==> src/rtl/joypad_port_responder.sv <==
// Controller-port responder: latches pad buttons on OUT0 and shifts one bit
// per completed APU read ($4016 / $4017) onto D[0], standard or Four Score.
module joypad_port_responder #(
  parameter int unsigned FOURSCORE = 0,
  parameter bit          FILL_BIT  = 1'b1
) (
  input  logic       CLK,
  input  logic       n_RES,
  input  logic       OUT0,
  input  logic       n_IN0,
  input  logic       n_IN1,
  input  logic [7:0] pad1,
  input  logic [7:0] pad2,
  input  logic [7:0] pad3,
  input  logic [7:0] pad4,
  output logic [4:0] data_out,
  output logic       data_oe
);

  localparam logic [4:0] LEN = (FOURSCORE != 0) ? 5'd24 : 5'd8;

  logic [1:0][23:0] sr_q, sr_d, ld;
  logic [1:0][4:0]  cnt_q, cnt_d;
  logic [1:0]       nin_q, nin, bitv;

  always_comb begin
    nin = {n_IN1, n_IN0};
    if (FOURSCORE != 0) begin
      ld[0] = {8'h10, pad3, pad1};
      ld[1] = {8'h20, pad4, pad2};
    end else begin
      ld[0] = {16'h0000, pad1};
      ld[1] = {16'h0000, pad2};
    end
    for (int unsigned p = 0; p < 2; p++) begin
      sr_d[p]  = sr_q[p];
      cnt_d[p] = cnt_q[p];
      // Strobe dominates a coincident read release: reload, no shift.
      if (OUT0) begin
        sr_d[p]  = ld[p];
        cnt_d[p] = '0;
      end else if (!nin_q[p] && nin[p]) begin
        sr_d[p] = {1'b0, sr_q[p][23:1]};
        if (cnt_q[p] < LEN) cnt_d[p] = cnt_q[p] + 5'd1;
      end
      bitv[p] = (cnt_q[p] >= LEN) ? FILL_BIT : sr_q[p][0];
    end
  end

  always_ff @(posedge CLK or negedge n_RES) begin
    if (!n_RES) begin
      sr_q  <= '0;
      cnt_q <= '0;
      nin_q <= '1;
    end else begin
      sr_q  <= sr_d;
      cnt_q <= cnt_d;
      nin_q <= nin;
    end
  end

  always_comb begin
    data_oe  = ~n_IN0 | ~n_IN1;
    data_out = {4'b0000, (~n_IN0 & bitv[0]) | (~n_IN1 & bitv[1])};
  end

endmodule

==> config.mk <==
export PLATFORM = asap7
export DESIGN_NAME = joypad_port_responder
export DESIGN_NICKNAME = d
export VERILOG_FILES = /design/src/rtl/joypad_port_responder.sv
export SDC_FILE = /design/constraint.sdc
export NUM_CORES = 1
export LEC_CHECK = 0
export BUFFER_PORTS_ARGS = -buffer_cell BUFx4_ASAP7_75t_R
export CAP_MARGIN = 20
export CORE_ASPECT_RATIO = 1.75
export CORE_UTILIZATION = 45
export CORNER = BC
export DETAILED_ROUTE_END_ITERATION = 6
export HOLD_SLACK_MARGIN = 6.0
export PLACE_DENSITY = 0.74
export SKIP_CTS_REPAIR_TIMING = 1
export SYNTH_ARGS = -nofsm -noshare
export SYNTH_HDL_FRONTEND = slang
export SYNTH_SLANG_ARGS = --single-unit
export TNS_END_PERCENT = 1
==> constraint.sdc <==
# times in ps, capacitances in fF
create_clock -name CLK -period 385 [get_ports CLK]
set_clock_uncertainty 5 [all_clocks]
set_input_delay 0 -clock CLK [delete_from_list [all_inputs] [get_ports CLK]]
set_output_delay 0 -clock CLK [all_outputs]
set_load 0.5 [all_outputs]
* Yosys cells after proc, flatten, opt, wreduce, memory -nomap -nowiden
Cells that the tools add are included.
** Cells by class
- $add $sub $neg :: 2
- $lt $le $gt $ge :: 4
- Mux-type cells :: 12
- Bitwise logic cells :: 6
- Reductions and logical operators :: 10
** Operator list (count)
- $mux W24 :: 4
- $mux W5 :: 6
- $add A5 B1 Y5 const B :: 2
- $ge A5 B4 Y1 const B :: 2
- $lt A5 B4 Y1 const B :: 2
- $reduce_bool A2 Y1 :: 4
- $reduce_and A2 Y1 :: 2
- $and A1 B1 Y1 :: 2
- $logic_and A1 B1 Y1 :: 2
- $logic_not A1 Y1 :: 2
- $mux W1 :: 2
- $not A1 Y1 :: 2
- $or A1 B1 Y1 :: 2
** Word-level totals
- Bits in registers :: 60
- Input port bits :: 37
- Output and inout port bits :: 6
- Logic and storage cells :: 39

* Depth between registers and ports, before layout
Gate-level depths: netlist of run 1.
- Depth after elaboration :: 4
- Depth in mapped cells :: 4
- Mapped depth without buffers :: 3

* Worst setup path after synthesis of run 1
No wires, ideal clock.
- Kind :: flip-flop to flip-flop
- Start :: register nin_q[0]
- End :: register cnt_q[0] (netlist bit)
- Setup time :: 14.7 ps
- Arrival time :: 125.5 ps
- Setup slack :: 239.9 ps
- Stages on the path, launching flop included :: 5
- Path buffers :: 1
- Path through :: DFFASRHQNx1 BUFx6f AND4x2 XNOR2x2 AND2x2
** On the way
- Word-level cells in the longest chain between the ends :: 4
** RTL lines
- from (decl) :: line 24 : logic [1:0] nin_q, nin, bitv;
- from (signal assigned) :: line 58 : nin_q <= nin;
- $logic_not A1 Y1 :: line 42 : end else if (!nin_q[p] && nin[p]) begin
- $logic_and A1 B1 Y1 :: line 42
- $reduce_bool A2 Y1 (no line)
- $reduce_and A2 Y1 (no line)
- to (signal assigned) :: line 57 : cnt_q <= cnt_d;
- to (decl) :: line 23 : logic [1:0][4:0] cnt_q, cnt_d;
Every way passes these cells.
A chain may end at the register's enable or synchronous reset.

* Final worst setup path of run 1
- Start :: register nin_q[1]
- End :: register cnt_q[7] (netlist bit)
The elaborated chain is that of the path after synthesis.

==> summary.md, run 1 <==
| Metric | Value |
|---|---|
| Startpoint types | flip-flop |
| Routed Antenna Nets | 0 |
| Critical Path Max Stage Delay | 69 ps |
| Worst-path clk slew | 31 ps |
| Path length in cells of the critical path | 3 |
| Flop pwr share | 48.7% |
| Grt ovf | 0 |
| Asr flop ratio synth | 100% |
| DRC | 0 |
| Hold Path End | nin_q[1] |
| Worst Hold Class | input port to flip-flop |
| CTS max path bufs | 2 |
| Switching Fraction | 31.7% |
| # nets final | 274 |
| TritonCTS clock tree | built |
| Total wire length | 421 µm |
| Vias | roughly 1600 |
| Final Cell Area | 30.2 µm² |
| Clock latency on the worst-skew pair | 37 ps |
| Die Footprint | 78.4 µm² |
| Maximum VDD drop | about 3.5 mV |
| Max cap viols | 0 |
| Starting DRC count in detailed routing | 44 |
| Most instantiated library cell after synthesis | DFFASRHQNx1 |
| H-tree depth | 1 |
| Clock share of power | approximately a fifth |
| Total CTS buffers | 3 |
| Synthesized area per cell | 0.166 µm² |
| Internal power | approximately 130 µW |
| Largest net degree at the start of global routing | 38 |
| Setup-failing EPs final | 0 |
| Number of synthesis warnings | 1 |
| Pwr/cell area | 6400 nW/µm² |
| Multi-input logic area | about 8.7 µm² |
| CP Data Arrival Time | between 150 and 200 ps |
| Hold path start | n_IN1 |
| Vias in the first global route | 1382 |
| Ratio of cells with drive above 1 in the final layout | between 40% and 50% |
| Sum of negative setup slack | 0 ps |
| Worst path bufs/invs | 0 |
| Number of cells on the worst hold path | 4 |
| IO Port Bufs | 22 |
| Site row count | 32 |
| Die height | 11.0 µm |
| Fin Hold WS | between 7 and 8 ps |
| Worst Path Required | 407 ps |
| Count of pins over their slew limit | 0 |
| Top Ports | 43 |
| Max_slew headroom | a little over 70% |
| Worst R2R End | cnt_q[7] |
| Max FO, Critical Path | 10 |
| Detail Placement HPWL | about 280 µm |
| Critical path type | flip-flop to flip-flop |
| # diodes | 0 |
| RSZ-0062 raised after global routing | no |
| DRT Pass-1 Iters | 2 |
| Synth top area share | 51.1% |
| Vias/cell | between 5 and 6 |
| Total clock sinks | 28 |
| Root Driver | BUFx2 |
| Setup ws final | 212 ps |
| Family with the most delay on the worst path | simple AND/OR/NAND/NOR gates |
| Post-Syn Area | 20.8 µm² |
| Reg2reg start | nin_q[1] |
| Worst R2R Setup Slack | 212 ps |
| Critical Path End Type | flip-flop |
| Syn Inst Count | 125 |
| Fin crit share | 44.8% |
| Combinational power share | a little under a third |
| Unique masters post-synth | 24 |
| First-pass GRT wire length | 621 µm |
| P_leak | between 10 and 15 nW |
| Core area | 43.9 µm² |
| GPL Wtd Cong | 0.509 |
| Sequential area share after synthesis | 51.1% |
| Cell taking the most area after synthesis | DFFASRHQNx1 |
| Status | finished clean |
| Largest cells by area after synthesis | DFFASRHQNx1 (51%), AOI211x1 (12%), AND3x1 (7.6%), AO21x1 (7.2%), BUFx2 (2.5%) |
| Starting Density | 47.3% |
| Placed Area | roughly 25 µm² |
| Worst reg-to-reg path cell count | 3 |
| Worst path cell trace | NAND2x2, OR5x1, AND3x2 |
| Fmax achieved | about 5.8 GHz |
| Top_reg_cell synth | DFFASRHQNx1 |
| Register area | about 11 µm² |
| Final hold vios | 0 |
| Die Wd | 7.13 µm |
| Worst Max-Slew Pin Slew | 93.9 ps |
| Fin crit period | 173 ps |
| WL per Instance | 1.41 µm |
| Total power | 193 µW |
| DP Worst Slack | 217 ps |
| CP max stage cell | DFFASRHQNx1 |
| Layout area overhead | 45.6% |
| GRT Overall Usage | 6.04% |
| Top cells by count, synth | DFFASRHQNx1 (28), AND3x1 (18), AO21x1 (17), AOI211x1 (14) |
| Synth Register Bits | 28 |
| # fillers | 228 |
| Switch Pwr | 61.4 µW |
-- state kept, by name, indices dropped and copies added (netlist names) --
name and count:
cnt_q 10, nin_q 2, sr_q 16
-- area by class of cell --
type | count | share of cell area, %
timing repair buffer | 89 | 23.6
tie | 32 | 4.63
inverter | 7 | 1.01
multi-input combinational | 76 | 28.8
clock buffer | 3 | 0.724
sequential | 28 | 35.1
tap | 64 | 6.17
-- how the worst max path moves through the flow --
stage | from | to
4_1_cts | nin_q[1] | cnt_q[7]
3_3_place_gp | nin_q[1] | cnt_q[7]
6_report | nin_q[1] | cnt_q[7]
2_1_floorplan | nin_q[0] | cnt_q[0]
3_5_place_dp | nin_q[1] | cnt_q[7]
5_1_grt | nin_q[1] | cnt_q[7]
-- layer usage --
metal  part of all wire, %  track usage [%]  vias up  wire, µm
M4                     6.2             1.18       17        26
M3                      56             12.6       82       235
M1                       -                -      627         -
M5                     4.3             2.54        0        18
M6                       0                0        0         0
M7                       0                0        -         0
M2                      33             13.0      879       139
-- stage by stage --
stage	util, %	cells
floorplan	-	155
global placement	57.3	229
detailed placement	57.3	229
CTS	57.8	232
global route	68.9	299
finish	68.9	299
-- layout by cell type (no fill, tap or decap), drive strengths merged --
cell       count
AND4           2
AO21          17
AO22           2
INV            7
NOR2           5
NAND2          5
DFFASRHQN     28
AOI211        14
AND2           2
BUF           92
XNOR2          2
OAI22          1
OR5            1
OR4            1
AND3          20
NAND3          1
TIELO          4
AOI21          2
TIEHI         28
AO31           1
-- worst reg2reg max path: cells and delay by family (launching register included) --
| kind | cells | stage delay, ps |
|---|---|---|
| simple gates | 3 | 90 |
| flops | 1 | 69 |
-- power by group through the flow --
stage | registers, mW | clock network (mW) | logic [mW]
after floorplan | 0.0947 | 0 | 0.0312
after global placement | 0.0961 | 0 | 0.0394
after detailed placement | 0.0967 | 0 | 0.0401
after CTS | 0.0942 | 0.0415 | 0.0404
after global routing | 0.0948 | 0.0443 | 0.0616
final | 0.0943 | 0.0404 | 0.0587
-- logic make-up after synthesis --
logic type / count (synthesis) / share of synthesized area [%]
buffers and inverters: 19 / 6.60
flip-flops: 28 / 51.1
AO/OA/AOI/OAI: 37 / 23.2
AND/OR/NAND/NOR: 37 / 17.1
XOR/XNOR: 2 / 1.54
other: 2 / 0.421
(Power assumes the default switching activity.)
==> run 2: changes to the inputs <==
==> constraint.sdc (replaced) <==
# times in ps, capacitances in fF
create_clock -name CLK -period 170 [get_ports CLK]
set_clock_uncertainty 5 [all_clocks]
set_input_delay 0 -clock CLK [delete_from_list [all_inputs] [get_ports CLK]]
set_output_delay 0 -clock CLK [all_outputs]
set_load 0.5 [all_outputs]
==> summary.md, run 2 (synthesis results as in run 1) <==
| Metric | Value |
|---|---|
| Status | finished clean |
| WL per Instance | 1.36 µm |
| Worst Path Required | 165 ps |
| Die Wd | 7.13 µm |
| GPL Wtd Cong | 0.527 |
| Sum of negative setup slack | 0 ps |
| Worst Max-Slew Pin Slew | 100 ps |
| Total CTS buffers | 3 |
| Largest reg by FF count | sr_q |
| Maximum VDD drop | a little under 7 mV |
| Final Cell Area | around 30 µm² |
| Fin Hold WS | 3.47 ps |
| Starting DRC count in detailed routing | 79 |
| Max reg flops | 16 |
| # nets final | 278 |
| Die Footprint | 78.4 µm² |
| # diodes | 0 |
| Detail Placement HPWL | 273 µm |
| Max_slew headroom | 68.7% |
| CTS max path bufs | 2 |
| Max FO, Critical Path | 4 |
| DP Worst Slack | about 30 ps |
| DRT Pass-1 Iters | 4 |
| GR Util M2 | 11.8% |
| Layout area overhead | 47.3% |
| Vias/cell | 5.48 |
| Busiest layer in global routing | M3 |
| CP Data Arrival Time | approximately 150 ps |
| Starting Density | 47.3% |
| Top Ports | 43 |
| Final hold vios | 0 |
| Startpoint types | flip-flop |
| Fin crit period | 151 ps |
| Critical path type | flip-flop to primary output |
| Largest net degree at the start of global routing | 29 |
| # fillers | 242 |
| Ratio of cells with drive above 1 in the final layout | 44.8% |
| Total power | between 400 and 500 µW |
| Core area | roughly 44 µm² |
| Worst-path clk slew | 31 ps |
| Count of pins over their slew limit | 0 |
| TritonCTS clock tree | built |
| Vias | 1661 |
| Root Driver | BUFx2 |
| Grt ovf | 0 |
| Total wire length | 413 µm |
| Setup ws final | roughly 19 ps |
| H-tree depth | 1 |
| M3 Usage GRT | 13.2% |
| Critical Path End Type | primary output |
| M4 GRT Util | 1.18% |
| Setup-failing EPs final | 0 |
| Site row count | 32 |
| Leading cell type in the layout, fill and taps excluded | BUFx2 |
| RSZ-0062 raised after global routing | no |
| Fmax achieved | around 6.6 GHz |
| Clock latency on the worst-skew pair | 37 ps |
| Max cap viols | 0 |
| Top flop regs | sr_q x16, cnt_q x10, nin_q x2 |
| DRC | 0 |
| Total clock sinks | 28 |
| First-pass GRT wire length | 612 µm |
| Vias in the first global route | 1386 |
| Routed Antenna Nets | 0 |
| Worst Hold Class | input port to async pin |
| P_leak | 12.9 nW |
| Pwr/cell area | 14500 nW/µm² |
| Most frequent cells in the layout | BUFx2 (70), DFFASRHQNx1 (28), TIEHIx1 (28) |
| GRT Overall Usage | roughly 6% |
| Placed Area | between 20 and 30 µm² |
| Die height | roughly 11 µm |
| IO Port Bufs | 22 |
| Fin crit share | 89.0% |
run 2: cell types whose count changed in the layout (fill, tap and decap cells not counted), sizes merged:
cell / change
BUF: +4
run 2: worst paths after layout:
check,end,slack [ps],cells after the start,from
min in group CLK,sr_q[30],8,5,pad2[6]
setup / recovery,data_out[0],19,3,cnt_q[8]
hold / removal,cnt_q[2],3,4,n_RES
hold reg to reg,cnt_q[3],37,1,cnt_q[3]
max in group asynchronous,nin_q[1],103,4,n_RES
setup reg to reg,sr_q[25],22,5,nin_q[1]
run 2: critical path: stages (launching register included):
cell	delay [ps]
DFFASRHQNx1	56
AND3x1	24
OAI22x1	9
BUFx4	20
run 2: metrics by stage:
step                utilization (%)  cells
CTS                            58.6    236
finish                         69.7    303
global route                   69.7    303
floorplan                         -    155
global placement               58.1    233
detailed placement             58.1    233
run 2: routing by layer:
metal  vias up  routed length [µm]
M1         635                   -
M2         912                 131
M3          93                 233
M4          19                  29
M5           2                  19
M6           0                   0
M7           -                   0
run 2: power breakdown:
| part | switching, mW | internal (mW) | total (mW) |
|---|---|---|---|
| sequential | 0.0135 | 0.198 | 0.211 |
| combinational | 0.0588 | 0.0792 | 0.138 |
| clock | 0.0683 | 0.0244 | 0.0927 |
| total | 0.141 | 0.301 | 0.442 |
run 2: area by class of cell:
type | count | area, µm² | area share [%]
clock buffers | 3 | 0.219 | 0.715
inverters | 7 | 0.306 | 1.00
multi-input cells | 76 | 8.69 | 28.4
flip-flops and latches | 28 | 10.6 | 34.7
well taps | 64 | 1.87 | 6.10
tie cells | 32 | 1.40 | 4.58
repair buffers | 93 | 7.48 | 24.5
